--- config.mk ---
export PLATFORM = asap7
export DESIGN_NAME = axi_sample_dma_flat
export DESIGN_NICKNAME = d
export VERILOG_FILES = /design/src/rtl/axi_sample_dma_pkg.sv /design/src/rtl/axi_sample_dma_if.sv /design/src/rtl/axi_sample_dma_sync_word_fifo.sv /design/src/rtl/axi_sample_dma.sv /design/src/flat_wrapper.sv
export SDC_FILE = /design/constraint.sdc
export NUM_CORES = 1
export LEC_CHECK = 0
export ABC_CLOCK_PERIOD_IN_PS = 520
export BUFFER_PORTS_ARGS = -buffer_cell BUFx4_ASAP7_75t_R
export CORE_MARGIN = 1
export CORE_UTILIZATION = 50
export CORNER = TC
export DETAILED_ROUTE_END_ITERATION = 8
export PLACE_DENSITY_LB_ADDON = 0.1
export SLEW_MARGIN = 10
export SYNTH_ARGS = -nofsm -noshare
export SYNTH_HDL_FRONTEND = slang
export SYNTH_SLANG_ARGS = --single-unit
--- constraint.sdc ---
# times in ps, capacitances in fF
create_clock -name clk -period 520 [get_ports clk]
set_input_delay 0 -clock clk [delete_from_list [all_inputs] [get_ports clk]]
set_output_delay 0 -clock clk [all_outputs]
set_load 2 [all_outputs]
--- src/rtl/axi_sample_dma_pkg.sv ---
// Shared constants and FSM encoding for the sample DMA master.
package axi_sample_dma_pkg;

    localparam int unsigned ADDR_W   = 30;
    localparam int unsigned DATA_W   = 32;
    localparam int unsigned SAMPLE_W = 16;

    localparam logic [3:0] STRB_ALL = 4'hF;

    typedef enum logic [1:0] {
        ST_IDLE = 2'd0,
        ST_REQ  = 2'd1,
        ST_RESP = 2'd2
    } state_t;

endpackage

--- src/rtl/axi_sample_dma_if.sv ---
// Single-beat request/response bus between a master and the system arbiter.
interface axi_sample_dma_if;
    import axi_sample_dma_pkg::*;

    logic              avalid;
    logic              aready;
    logic              awe;
    logic [ADDR_W-1:0] aaddr;
    logic [DATA_W-1:0] adata;
    logic [3:0]        astrb;
    logic              bvalid;
    logic [DATA_W-1:0] bdata;

    modport master (
        output avalid, awe, aaddr, adata, astrb,
        input  aready, bvalid, bdata
    );

    modport slave (
        input  avalid, awe, aaddr, adata, astrb,
        output aready, bvalid, bdata
    );

endinterface

--- src/rtl/axi_sample_dma_sync_word_fifo.sv ---
// Single-clock word FIFO with first-word-fall-through head.
module sync_word_fifo #(
    parameter int unsigned AW = 2,
    parameter int unsigned DW = 32
) (
    input  logic          clk,
    input  logic          rst_n,
    input  logic          push,
    input  logic [DW-1:0] wdata,
    input  logic          pop,
    output logic [DW-1:0] rdata,
    output logic          full,
    output logic          empty
);
    localparam int unsigned DEPTH = 2 ** AW;

    logic [DW-1:0] mem [DEPTH];
    logic [AW:0]   wr_ptr;
    logic [AW:0]   rd_ptr;
    logic          wr_en;
    logic          rd_en;

    assign empty = (wr_ptr == rd_ptr);
    assign full  = (wr_ptr[AW] != rd_ptr[AW]) && (wr_ptr[AW-1:0] == rd_ptr[AW-1:0]);
    assign rdata = mem[rd_ptr[AW-1:0]];
    // A pop on a full FIFO frees the slot in the same cycle, so the push still lands.
    assign wr_en = push && (!full || pop);
    assign rd_en = pop && !empty;

    // Pointer update.
    always_ff @(posedge clk or negedge rst_n) begin
        if (!rst_n) begin
            wr_ptr <= '0;
            rd_ptr <= '0;
        end else begin
            if (wr_en) wr_ptr <= wr_ptr + (AW+1)'(1);
            if (rd_en) rd_ptr <= rd_ptr + (AW+1)'(1);
        end
    end

    // Storage array, no reset needed.
    always_ff @(posedge clk) begin
        if (wr_en) mem[wr_ptr[AW-1:0]] <= wdata;
    end

endmodule

--- src/rtl/axi_sample_dma.sv ---
// Packs 16-bit samples into words and writes them into a memory ring buffer.
module axi_sample_dma
    import axi_sample_dma_pkg::*;
#(
    parameter int unsigned FIFO_AW = 2,
    parameter int unsigned LEN_W   = 14
) (
    input  logic                rst_n,
    input  logic                clk,
    input  logic [SAMPLE_W-1:0] in_data,
    input  logic                in_strobe,
    input  logic                cfg_enable,
    input  logic [ADDR_W-1:0]   cfg_base,
    input  logic [LEN_W-1:0]    cfg_len,
    axi_sample_dma_if.master    bus,
    output logic [LEN_W-1:0]    wr_index,
    output logic                overflow,
    output logic                busy
);
    logic                active;
    logic                half_pending;
    logic [SAMPLE_W-1:0] half_lo;
    logic [ADDR_W-1:0]   base_l;
    logic [LEN_W-1:0]    len_l;
    state_t              state;
    logic                avalid_q;
    logic [ADDR_W-1:0]   aaddr_q;
    logic [DATA_W-1:0]   adata_q;

    logic                fifo_full;
    logic                fifo_empty;
    logic [DATA_W-1:0]   fifo_head;

    logic                start_c;
    logic                push_c;
    logic                pop_c;
    logic                push_ok_c;
    logic                active_d_c;
    logic                busy_d_c;
    logic [LEN_W-1:0]    idx_inc_c;
    logic                unused_bdata;

    assign bus.avalid   = avalid_q;
    assign bus.aaddr    = aaddr_q;
    assign bus.adata    = adata_q;
    assign bus.awe      = 1'b1;
    assign bus.astrb    = STRB_ALL;
    assign unused_bdata = ^bus.bdata;

    assign start_c    = cfg_enable && !active && !busy && (cfg_len != '0);
    assign push_c     = active && cfg_enable && in_strobe && half_pending;
    assign pop_c      = !fifo_empty && ((state == ST_IDLE) || ((state == ST_RESP) && bus.bvalid));
    assign push_ok_c  = push_c && (!fifo_full || pop_c);
    assign active_d_c = start_c || (active && cfg_enable);
    // Busy reflects next-cycle state so it falls in the same cycle the FSM returns to IDLE.
    assign busy_d_c   = active_d_c || !fifo_empty || push_ok_c || (state == ST_REQ) ||
                        ((state == ST_RESP) && !bus.bvalid);
    assign idx_inc_c  = (wr_index == len_l - LEN_W'(1)) ? '0 : wr_index + LEN_W'(1);

    sync_word_fifo #(
        .AW (FIFO_AW),
        .DW (DATA_W)
    ) u_fifo (
        .clk   (clk),
        .rst_n (rst_n),
        .push  (push_c),
        .wdata ({in_data, half_lo}),
        .pop   (pop_c),
        .rdata (fifo_head),
        .full  (fifo_full),
        .empty (fifo_empty)
    );

    // Session control, sample packer and sticky overflow.
    always_ff @(posedge clk or negedge rst_n) begin
        if (!rst_n) begin
            active       <= 1'b0;
            half_pending <= 1'b0;
            half_lo      <= '0;
            base_l       <= '0;
            len_l        <= '0;
            overflow     <= 1'b0;
            busy         <= 1'b0;
        end else begin
            busy <= busy_d_c;
            if (start_c) begin
                active       <= 1'b1;
                half_pending <= 1'b0;
                base_l       <= cfg_base;
                len_l        <= cfg_len;
                overflow     <= 1'b0;
            end else begin
                if (!cfg_enable) begin
                    active       <= 1'b0;
                    half_pending <= 1'b0;
                end else if (active && in_strobe) begin
                    if (!half_pending) half_lo <= in_data;
                    half_pending <= !half_pending;
                end
                if (push_c && fifo_full && !pop_c) overflow <= 1'b1;
            end
        end
    end

    // Bus master FSM: one outstanding single-beat write at a time.
    always_ff @(posedge clk or negedge rst_n) begin
        if (!rst_n) begin
            state    <= ST_IDLE;
            avalid_q <= 1'b0;
            aaddr_q  <= '0;
            adata_q  <= '0;
            wr_index <= '0;
        end else begin
            case (state)
                ST_IDLE: begin
                    if (pop_c) begin
                        avalid_q <= 1'b1;
                        adata_q  <= fifo_head;
                        aaddr_q  <= base_l + ADDR_W'(wr_index);
                        state    <= ST_REQ;
                    end
                end
                ST_REQ: begin
                    if (bus.aready) begin
                        avalid_q <= 1'b0;
                        wr_index <= idx_inc_c;
                        state    <= ST_RESP;
                    end
                end
                ST_RESP: begin
                    if (bus.bvalid) begin
                        if (pop_c) begin
                            avalid_q <= 1'b1;
                            adata_q  <= fifo_head;
                            aaddr_q  <= base_l + ADDR_W'(wr_index);
                            state    <= ST_REQ;
                        end else begin
                            state <= ST_IDLE;
                        end
                    end
                end
                default: state <= ST_IDLE;
            endcase
            if (start_c) wr_index <= '0;
        end
    end

endmodule
--- src/flat_wrapper.sv ---
// flat-port wrapper written by rule: the top's interface ports become plain ports
module axi_sample_dma_flat import axi_sample_dma_pkg::*;
#(
    parameter int unsigned FIFO_AW = 2,
    parameter int unsigned LEN_W   = 14
)
  (rst_n, clk, in_data, in_strobe, cfg_enable, cfg_base, cfg_len, wr_index, overflow, busy, bus_avalid, bus_awe, bus_aaddr, bus_adata, bus_astrb, bus_aready, bus_bvalid, bus_bdata);
  axi_sample_dma_if bus_i ();
  input  logic rst_n;
  input  logic clk;
  input  logic [SAMPLE_W-1:0] in_data;
  input  logic in_strobe;
  input  logic cfg_enable;
  input  logic [ADDR_W-1:0] cfg_base;
  input  logic [LEN_W-1:0] cfg_len;
  output logic [LEN_W-1:0] wr_index;
  output logic overflow;
  output logic busy;
  output wire logic [$bits(bus_i.avalid)-1:0] bus_avalid;
  output wire logic [$bits(bus_i.awe)-1:0] bus_awe;
  output wire logic [$bits(bus_i.aaddr)-1:0] bus_aaddr;
  output wire logic [$bits(bus_i.adata)-1:0] bus_adata;
  output wire logic [$bits(bus_i.astrb)-1:0] bus_astrb;
  input wire logic [$bits(bus_i.aready)-1:0] bus_aready;
  input wire logic [$bits(bus_i.bvalid)-1:0] bus_bvalid;
  input wire logic [$bits(bus_i.bdata)-1:0] bus_bdata;
  assign bus_avalid = bus_i.avalid;
  assign bus_awe = bus_i.awe;
  assign bus_aaddr = bus_i.aaddr;
  assign bus_adata = bus_i.adata;
  assign bus_astrb = bus_i.astrb;
  assign bus_i.aready = bus_aready;
  assign bus_i.bvalid = bus_bvalid;
  assign bus_i.bdata = bus_bdata;
  axi_sample_dma #(.FIFO_AW(FIFO_AW), .LEN_W(LEN_W)) u_core (.rst_n(rst_n), .clk(clk), .in_data(in_data), .in_strobe(in_strobe), .cfg_enable(cfg_enable), .cfg_base(cfg_base), .cfg_len(cfg_len), .bus(bus_i), .wr_index(wr_index), .overflow(overflow), .busy(busy));
endmodule
======== Word-level counts from Yosys, hierarchy flattened ========
Memories as Yosys holds them, arrays and structs flattened.
Cells that the tools add are included.
cells by class
  bitwise gates (word level) .............. 2
  reduce and logical (&&, ||, !) cells .... 41
  add/subtract/negate cells ............... 5
  equality and inequality tests ........... 11
  multiplexer cells ....................... 28
operators with widths
  kind                                                   number
  two-way mux 32 bit                                     2
  case mux 32 bit (2 select lines)                       1
  two-way mux 30 bit                                     2
  case mux 30 bit (2 select lines)                       1
  two-way mux 14 bit                                     4
  adder 30 x 14 -> 30 bit                                1
  logical AND 1 bit                                      15
  adder 14 x 1 -> 14 bit, second input constant          1
  == test 14 bit                                         1
  nonzero test 14 bit                                    1
  subtractor 14 x 1 -> 14 bit, second input constant     1
  two-way mux 1 bit                                      13
  nonzero test 2 bit                                     4
  zero test 1 bit                                        7
  logical OR 1 bit                                       7
  adder 3 x 1 -> 3 bit, second input constant            2
  two-way mux 2 bit                                      3
  case mux 2 bit (3 select lines)                        1
  AND reduction 3 bit                                    2
  inequality test 2 x 1 -> 1 bit, second input constant  2
  inequality test 2 bit, second input constant           2
  AND reduction 2 bit                                    2
  AND reduction 4 bit                                    1
  == test 3 bit                                          1
  other kinds (9)                                        10
word-level totals
  word-level logic and storage cells ...... 102
  bits in registers ....................... 149
  output and inout port bits .............. 84
  input bits .............................. 98
  memories ................................ 1
  memory bits (writable) .................. 128
memory list
  memory             depth  bits a word  rd ports  clocked after memory_dff  write ports  RTL line                             source
  u_core.u_fifo.mem  4      32           1         0                         1            axi_sample_dma_sync_word_fifo.sv:17  logic [DW-1:0] mem [DEPTH];

======== Logic depth before layout (Yosys ltp) ========
Gate-level depths: netlist (run 1).
  depth after elaboration ................. 9
  gate-level depth with buffers ........... 12

======== Cells and area by module ========
From an unflattened synthesis (run 1), not the netlist that was laid out.
second synthesis, totals
  cells, all modules ...................... 1618
  area, all modules ....................... 212.824 um^2
modules (own cells, without submodules)
  module          cells each  sequential area each (um^2)  area each (um^2)  times used
  axi_sample_dma  841         54.208                       119.614           1
  sync_word_fifo  777         39.599                       93.210            1

======== Worst setup path after synthesis (run 1) ========
OpenSTA, ideal clock, no wires.
  path type ............................... register to register
  from .................................... register u_core.wr_index[1]
  to ...................................... register u_core.aaddr_q[22], in the netlist u_core.bus.aaddr[22]
  required time ........................... 500.8 ps
  path slack .............................. 99.2 ps
  cell stages (with the launch flop) ...... 13
  arrival ................................. 401.6 ps
  cells stage by stage .................... DFFASRHQNx1 > BUFx4f > INVx1 > FAx1 > MAJx2 > MAJx2 > OA21x2 > OA21x2 > OA21x2 > BUFx2 > OR4x1 > XOR2x2 > AO21x1
between the ends
  longest elaborated chain between the ends .. 4
RTL lines
  what                                  RTL line                                      source
  from (decl)                           axi_sample_dma.sv:16                          output logic [LEN_W-1:0] wr_index,
  from (signal assigned)                axi_sample_dma.sv:126                         wr_index <= idx_inc_c;
  adder 30 x 14 -> 30 bit (*)           axi_sample_dma.sv:119, axi_sample_dma.sv:135
  two-way mux 30 bit (*)                axi_sample_dma.sv:116, axi_sample_dma.sv:132
  two-way mux 30 bit                    axi_sample_dma.sv:131                         if (bus.bvalid) begin
  case mux 30 bit (2 select lines) (*)  axi_sample_dma.sv:114                         case (state)
  to (signal assigned)                  axi_sample_dma.sv:119                         aaddr_q <= base_l + ADDR_W'(wr_index);
  to (signal assigned)                  axi_sample_dma.sv:135                         aaddr_q <= base_l + ADDR_W'(wr_index);
  to (decl)                             axi_sample_dma.sv:27                          logic [ADDR_W-1:0] aaddr_q;
Mark *: on every way between the ends. The rest lies on a longest branch, timed or not. The select of a mux whose other input is x is not followed.
A chain may end at the register's enable or synchronous reset.

======== Final worst setup path (run 1) ========
Ends and elaborated chain as after synthesis.

==> results of run 1 <==
[metrics by stage]
stage / hold WS (ps) / utilization (%)
after global routing: 0.132 / 63.4
after floorplan: -21.2 / -
after global placement: 26.6 / 55.3
after CTS: 0.644 / 63.3
final: 4.02 / 63.4
after detailed placement: 26.1 / 55.3
[sequential cells by signal (all words and copies together), names as in the netlist]
signal	cells
u_core.overflow	1
u_core.bus.adata	32
u_core.bus.aaddr	30
u_core.base_l	30
u_core.u_fifo.rd_ptr	3
u_core.active	1
u_core.half_lo	16
u_core.bus.avalid	1
u_core.u_fifo.mem	128
u_core.half_pending	1
u_core.u_fifo.wr_ptr	3
u_core.state	2
u_core.len_l	14
u_core.busy	1
u_core.wr_index	14
[power by group through the flow]
| stage | clock network (W) | registers (W) | logic (W) |
|---|---|---|---|
| after detailed placement | 0 | 0.00116 | 0.00139 |
| after floorplan | 0 | 0.00109 | 0.00120 |
| final | 0.000521 | 0.00115 | 0.00151 |
| after global routing | 0.000549 | 0.00116 | 0.00158 |
| after CTS | 0.000527 | 0.00115 | 0.00151 |
| after global placement | 0 | 0.00116 | 0.00138 |
[path summary, 6_finish.rpt]
path,start,endpoint,slack (ps)
worst max register to register,u_core.wr_index[1],u_core.bus.aaddr[22],74
min in group clk,bus_bvalid,u_core.state[1],8
worst min register to register,u_core.u_fifo.mem[1][15],u_core.u_fifo.mem[1][15],51
worst min-delay path,rst_n,u_core.bus.aaddr[1],4
max in group asynchronous,rst_n,u_core.bus.aaddr[15],456
worst max-delay path,u_core.wr_index[1],u_core.bus.aaddr[22],74
[routing by layer]
metal  share of wire, %  vias up  routed length (um)  GRT usage (%)
M7                    0        -                   0              0
M3                   48      678                2070           21.6
M6                    0        0                   0              0
M4                  8.4      141                 358           3.14
M2                   40     8086                1710           25.1
M5                  3.0        0                 129           2.44
M1                    -     5800                   -              -
[cells in the mapped netlist, types with 2 or more instances]
| library cell | count |
|---|---|
| AO21x1 | 199 |
| INVx1 | 157 |
| DFFASRHQNx1 | 149 |
| DFFHQNx1 | 128 |
| AND2x2 | 127 |
| NOR2x1 | 119 |
| AOI21x1 | 90 |
| BUFx2 | 78 |
| OA211x2 | 69 |
| NAND2x1 | 66 |
| OA21x2 | 41 |
| XNOR2x2 | 41 |
| OR3x1 | 31 |
| XOR2x2 | 25 |
| OR2x2 | 22 |
| OR4x1 | 18 |
| AND3x1 | 13 |
| MAJx2 | 11 |
| BUFx3 | 10 |
| OAI22x1 | 10 |
| BUFx4f | 8 |
| AND4x1 | 6 |
| OA22x2 | 6 |
| OAI21x1 | 6 |
| BUFx6f | 5 |
| AO32x1 | 4 |
| OR5x1 | 4 |
| AND5x1 | 3 |
| NAND3x1 | 2 |
| OR4x2 | 2 |
[layout make-up]
class / count / share of cell area [%]
tie: 154 / 2.65
tap: 148 / 1.70
inverter: 157 / 2.70
multi-input combinational: 923 / 36.9
sequential: 277 / 36.9
clock buffer: 62 / 3.34
timing repair buffer: 489 / 15.8
clock inverter: 1 / 0.0287
[critical path, stage by stage (launching register included)]
cell         delay [ps]
DFFASRHQNx1          86
INVx1                42
FAx1                 34
MAJx2                36
MAJx2                30
OA21x2               28
OA21x2               29
OA21x2               38
OR4x1                44
XOR2x2               35
AO21x1               18
[logic make-up (layout without fill, tap and decap cells)]
logic type | count (synthesis) | in the layout | synth area share (%)
buffers and inverters | 259 | 709 | 7.49
and+or+nand+nor | 418 | 418 | 18.6
other | 1 | 154 | 0.0216
xor gates and xnor gates | 66 | 66 | 5.22
adders and majority gates | 12 | 12 | 0.812
AOI/OAI and AO/OA | 427 | 427 | 21.6
DFF | 277 | 277 | 46.2
==> impl_metrics.toml, run 1 <==
[setup_path]
critPathLaunchType = "flip-flop"
r2r_cells = 10
required_ps = 596
cp_max_fo = 8
worstPathArrival_ps = 522
crit_type = "reg -> reg"
cp-end-kind = "flip-flop"

[drt]
drc = 0
via_count = 14705
drtIter0Drc = 277
first_pass_iters = 4
wl_per_cell_um = 1.93
routed_wl_um = 4260
via_per_inst = 6.65
antenna_left = 0

[cells_and_area]
final_cells = 2211
layout-drive-gt1-share_pct = 43.7
multi_input_area_um2 = 93.8
nets = 2136
diodes = 0
fillCellCount = 2124
regArea_um2 = 93.8
areaGrowthSynthToFinish_pct = 25.4
design_area_um2 = 254
layout_common_cells = "347 x BUFx2, 199 x AO21x1, 157 x INVx1, 154 x TIEHIx1, 150 x BUFx4"
layout_commonest_cell = "BUFx2"

[placement]
dp.final_hpwl_um = 2620
dp_slack_ps = 81.2
placed_area_um2 = 222
portBuffers = 144
place_inst = 1819
gp_congestion = 0.581

[global_routing]
grt_use_total_pct = 10.7
grt_max_degree = 100
grt_overflow = 0
grt_pass1_wl_um = 6800
grt_pass1_vias = 13675

[floorplanning]
core_um2 = 401
num_rows = 74
start_util_pct = 50.6
pin_count = 182
dieArea_um2 = 490
die_width_um = 22.1
die_h_um = 22.1

[synth]
synth_cell_types = 40
synth_top_area_share_pct = 27.8
ys.flop_type = "DFFASRHQNx1"
yosysWarnings = 1
ys_seq_elements = 277
async_flop_share_pct = 53.8
syn_area_um2 = 203
syn_area_per_cell_um2 = 0.139
synth.area.top_cells = "DFFASRHQNx1 28%, DFFHQNx1 18%, AO21x1 8.6%, AND2x2 5.5%, AOI21x1 5.2%"
synth-seq-area-share_pct = 46.2
synth_area_leader_cell = "DFFASRHQNx1"
synthCells = 1460

[power]
powerDensity_nw_per_um2 = 12500
combPwrFrac_pct = 47.5
power.total_w = 0.00317
cellLeakagePower_nw = 212
p_seq_share_pct = 36.1
power.share.clock_pct = 16.4
p_switching_w = 0.00111
swShare_pct = 35.1
p_int_w = 0.00206
vdd_drop_max_v = 0.00578

[clock_tree]
htree_levels = 2
clock_path_buffers = 3
post_cts_resized = 0
hold_buffers = 322
cts_setup_buffers = 0
numCtsBuffers = 35
clock-root-buffer = "BUFx4"
cts_sinks = 277
cts_tree = "built"
clk_latency_ps = 99
clk_pin_slew_ps = 15

[sta]
rsz0062_at_grt = "no"
finalSetupViolCount = 0
worst-slew-pin-transition_ps = 323
fin_setup_tns_ps = 0
period_share_pct = 85.7
finalWorstSetupSlack_ps = 74.2
slew_headroom_pct = -1.09
hold_violations = 0
drv_slew = 14
fin_skew_ps = 7.20
period_needed_ps = 446
fmax_ghz = 2.24

[job]
max_cap_viol_count = 0

[run_status]
violations = "max-slew violations"
status = "complete, but fails checks"

[worst_hold_path]
hp-class = "in -> async"
Power figures use the tool's default switching activity.
==> run 2: changes to the inputs <==
--- a/config.mk
+++ b/config.mk
@@ -7,8 +7,9 @@
 export LEC_CHECK = 0
 export ABC_CLOCK_PERIOD_IN_PS = 520
 export BUFFER_PORTS_ARGS = -buffer_cell BUFx4_ASAP7_75t_R
+export CAP_MARGIN = 10
 export CORE_MARGIN = 1
-export CORE_UTILIZATION = 50
+export CORE_UTILIZATION = 25
 export CORNER = TC
 export DETAILED_ROUTE_END_ITERATION = 8
 export PLACE_DENSITY_LB_ADDON = 0.1
==> impl_metrics.toml, run 2 (synthesis gave the netlist of run 1 again) <==
[run_status]
status = "finished, final reports clean"

[cells_and_area]
diodes = 0
layout-drive-gt1-share_pct = 42.3
areaGrowthSynthToFinish_pct = 26.2
layout_commonest_cell = "BUFx2"
multi_input_area_um2 = 93.8
final_cells = 2276
fillCellCount = 3991
layout_common_cells = "309 x BUFx2, 199 x AO21x1, 157 x INVx1, 154 x TIEHIx1, 149 x DFFASRHQNx1"
final_util_pct = 31.7
nets = 2099
regArea_um2 = 93.8
largest_reg_flops = 128

[drt]
drc = 0
drtIter0Drc = 195
antenna_left = 0
routed_wl_um = 5110
via_count = 14442
wl_per_cell_um = 2.24
via_per_inst = 6.35
first_pass_iters = 3

[setup_path]
critPathLaunchType = "flip-flop"
cp_max_fo = 27
timing.critical_path.buf_inv = 2
crit_type = "reg -> reg"
cp_top_family = "simple AND/OR/NAND/NOR gates"
cp-end-kind = "flip-flop"
worstPathArrival_ps = 532
required_ps = 605
cpPeakStageDelay_ps = 95
crit_chain = "XNOR2x2, NAND2x1, OR3x1, AND5x1, NAND2x1, NOR2x1, BUFx6f, NOR2x1, AO21x1, BUFx2"
slowest_stage = "DFFASRHQNx1"

[clock_tree]
post_cts_resized = 0
clk_latency_ps = 92
cts_tree = "built"
hold_buffers = 304
clock-root-buffer = "BUFx8"
cts_setup_buffers = 0
cts_sinks = 277
clk_pin_slew_ps = 15
htree_levels = 1
clock_path_buffers = 3
numCtsBuffers = 19

[floorplanning]
dieArea_um2 = 930
die_h_um = 30.5
start_util_pct = 25.1
pin_count = 182
die_width_um = 30.5
num_rows = 105
core_um2 = 807

[worst_hold_path]
hp-class = "in -> reg"

[sta]
fin_setup_tns_ps = 0
drv_slew = 0
period_share_pct = 85.9
hold_violations = 0
period_needed_ps = 447
worst-slew-pin-transition_ps = 222
finalWorstSetupSlack_ps = 73.1
slew_headroom_pct = 30.7
finalSetupViolCount = 0
fmax_ghz = 2.24
rsz0062_at_grt = "no"
fin_skew_ps = 9.63

[global_routing]
grt_pass1_wl_um = 7720
grt_max_degree = 100
grt_overflow = 0
grt_pass1_vias = 13715
grt_use_total_pct = 6.58

[placement]
dp_slack_ps = 77.5
dp.final_hpwl_um = 3240
gp_congestion = 0.525
portBuffers = 144
place_inst = 1938

[power]
powerDensity_nw_per_um2 = 12500
cellLeakagePower_nw = 213
vdd_drop_max_v = 0.00386

[job]
max_cap_viol_count = 0
-- run 2: metrics by stage --
stage          cell area, um2  total power (W)  hold WS, ps
2_1_floorplan             210          0.00229        -21.2
3_5_place_dp              226          0.00260         21.0
5_1_grt                   256          0.00336       0.0782
4_1_cts                   256          0.00326       0.0203
3_3_place_gp              226          0.00260         21.0
6_report                  256          0.00321         5.56
-- run 2: area by class of cell --
class	instances	share of cell area, %
tie cells	154	2.63
clock inverters	3	0.125
inverters	157	2.68
clock buffers	31	2.93
flip-flops and latches	277	36.6
repair buffers	468	15.3
well taps	263	3.00
multi-input cells	923	36.7
-- run 2: where the power goes --
part	internal (W)	switching, W
clock network	0.000302	0.000243
registers	0.000926	0.000223
logic	0.000837	0.000682
-- run 2: layer usage --
layer,vias up,track usage [%],wire (um)
M1,5713,-,-
M5,0,1.21,121
M2,8133,16.3,2300
M7,-,0,0
M4,119,1.30,258
M6,0,0,0
M3,477,13.1,2420
-- run 2: worst paths after layout --
kind	slack (ps)	from	depth (start not counted)	endpoint
min	6	in_strobe	4	u_core.u_fifo.wr_ptr[0]
max reg2reg	73	u_core.u_fifo.wr_ptr[1]	10	u_core.u_fifo.mem[3][24]
max in group asynchronous	442	rst_n	7	u_core.wr_index[13]
max	73	u_core.u_fifo.wr_ptr[1]	10	u_core.u_fifo.mem[3][24]
min reg2reg	51	u_core.u_fifo.mem[1][15]	1	u_core.u_fifo.mem[1][15]
min in group asynchronous	10	rst_n	6	u_core.bus.adata[12]
-- run 2: worst reg2reg max path, stage by stage (launching register included) --
cell and delay, ps:
DFFASRHQNx1 95, XNOR2x2 54, NAND2x1 15, OR3x1 20
AND5x1 62, NAND2x1 22, NOR2x1 56, BUFx6f 49
NOR2x1 26, AO21x1 24, BUFx2 19
==> run 3: changes to the inputs <==
--- a/config.mk
+++ b/config.mk
@@ -11,8 +11,11 @@
 export CORE_MARGIN = 1
 export CORE_UTILIZATION = 25
 export CORNER = TC
+export CTS_CLUSTER_DIAMETER = 30
 export DETAILED_ROUTE_END_ITERATION = 8
+export GPL_TIMING_DRIVEN = 1
 export PLACE_DENSITY_LB_ADDON = 0.1
+export REMOVE_ABC_BUFFERS = 1
 export SLEW_MARGIN = 10
 export SYNTH_ARGS = -nofsm -noshare
 export SYNTH_HDL_FRONTEND = slang
==> impl_metrics.toml, run 3 (synthesis gave the netlist of run 1 again) <==
[setup_path]
crit_type = "reg -> reg"
r2r_cells = 10
r2r_slack_ps = 78
critPathLaunchType = "flip-flop"
cp_max_fo = 8
worstPathArrival_ps = 514
cp-end-kind = "flip-flop"
required_ps = 592

[sta]
hold_violations = 0
worst-slew-pin-transition_ps = 217
fmax_ghz = 2.26
finalSetupViolCount = 0
period_needed_ps = 442
slew_headroom_pct = 32.1
fin_hold_ws_ps = 5.60
period_share_pct = 84.9
rsz0062_at_grt = "no"
drv_slew = 0
fin_skew_ps = 8.83
finalWorstSetupSlack_ps = 78.3

[cells_and_area]
largest_reg_flops = 128
areaGrowthSynthToFinish_pct = 26.8
diodes = 0
nets = 2106
final_cells = 2283
layout_commonest_cell = "BUFx2"
layout_common_cells = "308 x BUFx2, 199 x AO21x1, 157 x INVx1, 154 x TIEHIx1, 149 x DFFASRHQNx1"
layout-drive-gt1-share_pct = 42.5

[clock_tree]
htree_levels = 1
numCtsBuffers = 20
clock-root-buffer = "BUFx8"
clk_latency_ps = 92
cts_sinks = 277
clock_path_buffers = 3
cts_tree = "built"
clk_pin_slew_ps = 16

[floorplanning]
die_h_um = 30.5
start_util_pct = 25.1
dieArea_um2 = 930
core_um2 = 807
num_rows = 105
die_width_um = 30.5
pin_count = 182

[drt]
via_count = 14509
drc = 0
first_pass_iters = 4
drtIter0Drc = 236
wl_per_cell_um = 2.25
routed_wl_um = 5140
via_per_inst = 6.36
antenna_left = 0

[placement]
place_inst = 1941
portBuffers = 144
dp_slack_ps = 77.9
dp.final_hpwl_um = 3190
gp_congestion = 0.521

[power]
powerDensity_nw_per_um2 = 12600
power.total_w = 0.00324
cellLeakagePower_nw = 215
vdd_drop_max_v = 0.00398

[run_status]
status = "finished, final reports clean"

[global_routing]
grt_pass1_wl_um = 7800
grt_max_degree = 100
grt_pass1_vias = 13857
grt_overflow = 0
grt_use_total_pct = 6.61

[worst_hold_path]
hold_depth = 6
hp-class = "in -> reg"

[job]
max_cap_viol_count = 0
==> run 3: cell count changes in the layout (fill, tap and decap cells not counted), sizes merged <==
cell,change
BUF,+4
CKINVDC,+2
INV,+1
==> run 3: worst max-delay path: stages, from the launching register on <==
cell and delay [ps]:
DFFASRHQNx1 85, INVx1 38, FAx1 37, MAJx2 38, MAJx2 30, OA21x2 28
OA21x2 29, OA21x2 37, OR4x1 44, XOR2x2 35, AO21x1 18
==> run 3: metrics by stage <==
step,area [um2],TNS (ps),utilization [%]
floorplan,201,-43587,-
finish,257,0,31.9
CTS,257,0,31.9
detailed placement,226,0,28.0
global route,257,0,31.9
global placement,226,0,28.0
==> run 3: area by class of cell <==
class	instances	area (um2)
Sequential cell	277	93.8
Multi-Input combinational cell	923	93.8
Fill cell	3907	549
Clock buffer	29	7.61
Tap cell	263	7.67
Inverter	157	6.87
Clock inverter	6	0.991
Tie cell	154	6.74
Timing Repair Buffer	474	39.8
==> run 3: timing repair <==
action,in CTS,in global routing
setup buffers,0,0
hold buffers,307,0
endpoints found under the hold margin,194,0
==> run 3: worst paths after layout <==
kind,startpoint,end
setup reg to reg,u_core.wr_index[1],u_core.bus.aaddr[22]
max in group asynchronous,rst_n,u_core.bus.adata[24]
hold / removal,cfg_base[10],u_core.base_l[10]
hold reg to reg,u_core.u_fifo.mem[1][13],u_core.u_fifo.mem[1][13]
min in group asynchronous,rst_n,u_core.bus.aaddr[10]
setup / recovery,u_core.wr_index[1],u_core.bus.aaddr[22]
==> run 3: power by group <==
part | total (W) | switching [W] | leakage (nW) | internal, W
Combinational | 0.00154 | 0.000695 | 148 | 0.000840
Sequential | 0.00114 | 0.000213 | 54.0 | 0.000926
Clock | 0.000566 | 0.000254 | 12.6 | 0.000313
==> run 3: routing by layer <==
metal  up-vias  GRT usage, %  wire length (um)
M7           -             0                 0
M6           0             0                 0
M5           0          1.26               144
M4         111          1.12               225
M3         441          14.1              2560
M2        8230          15.4              2210
M1        5727             -                 -
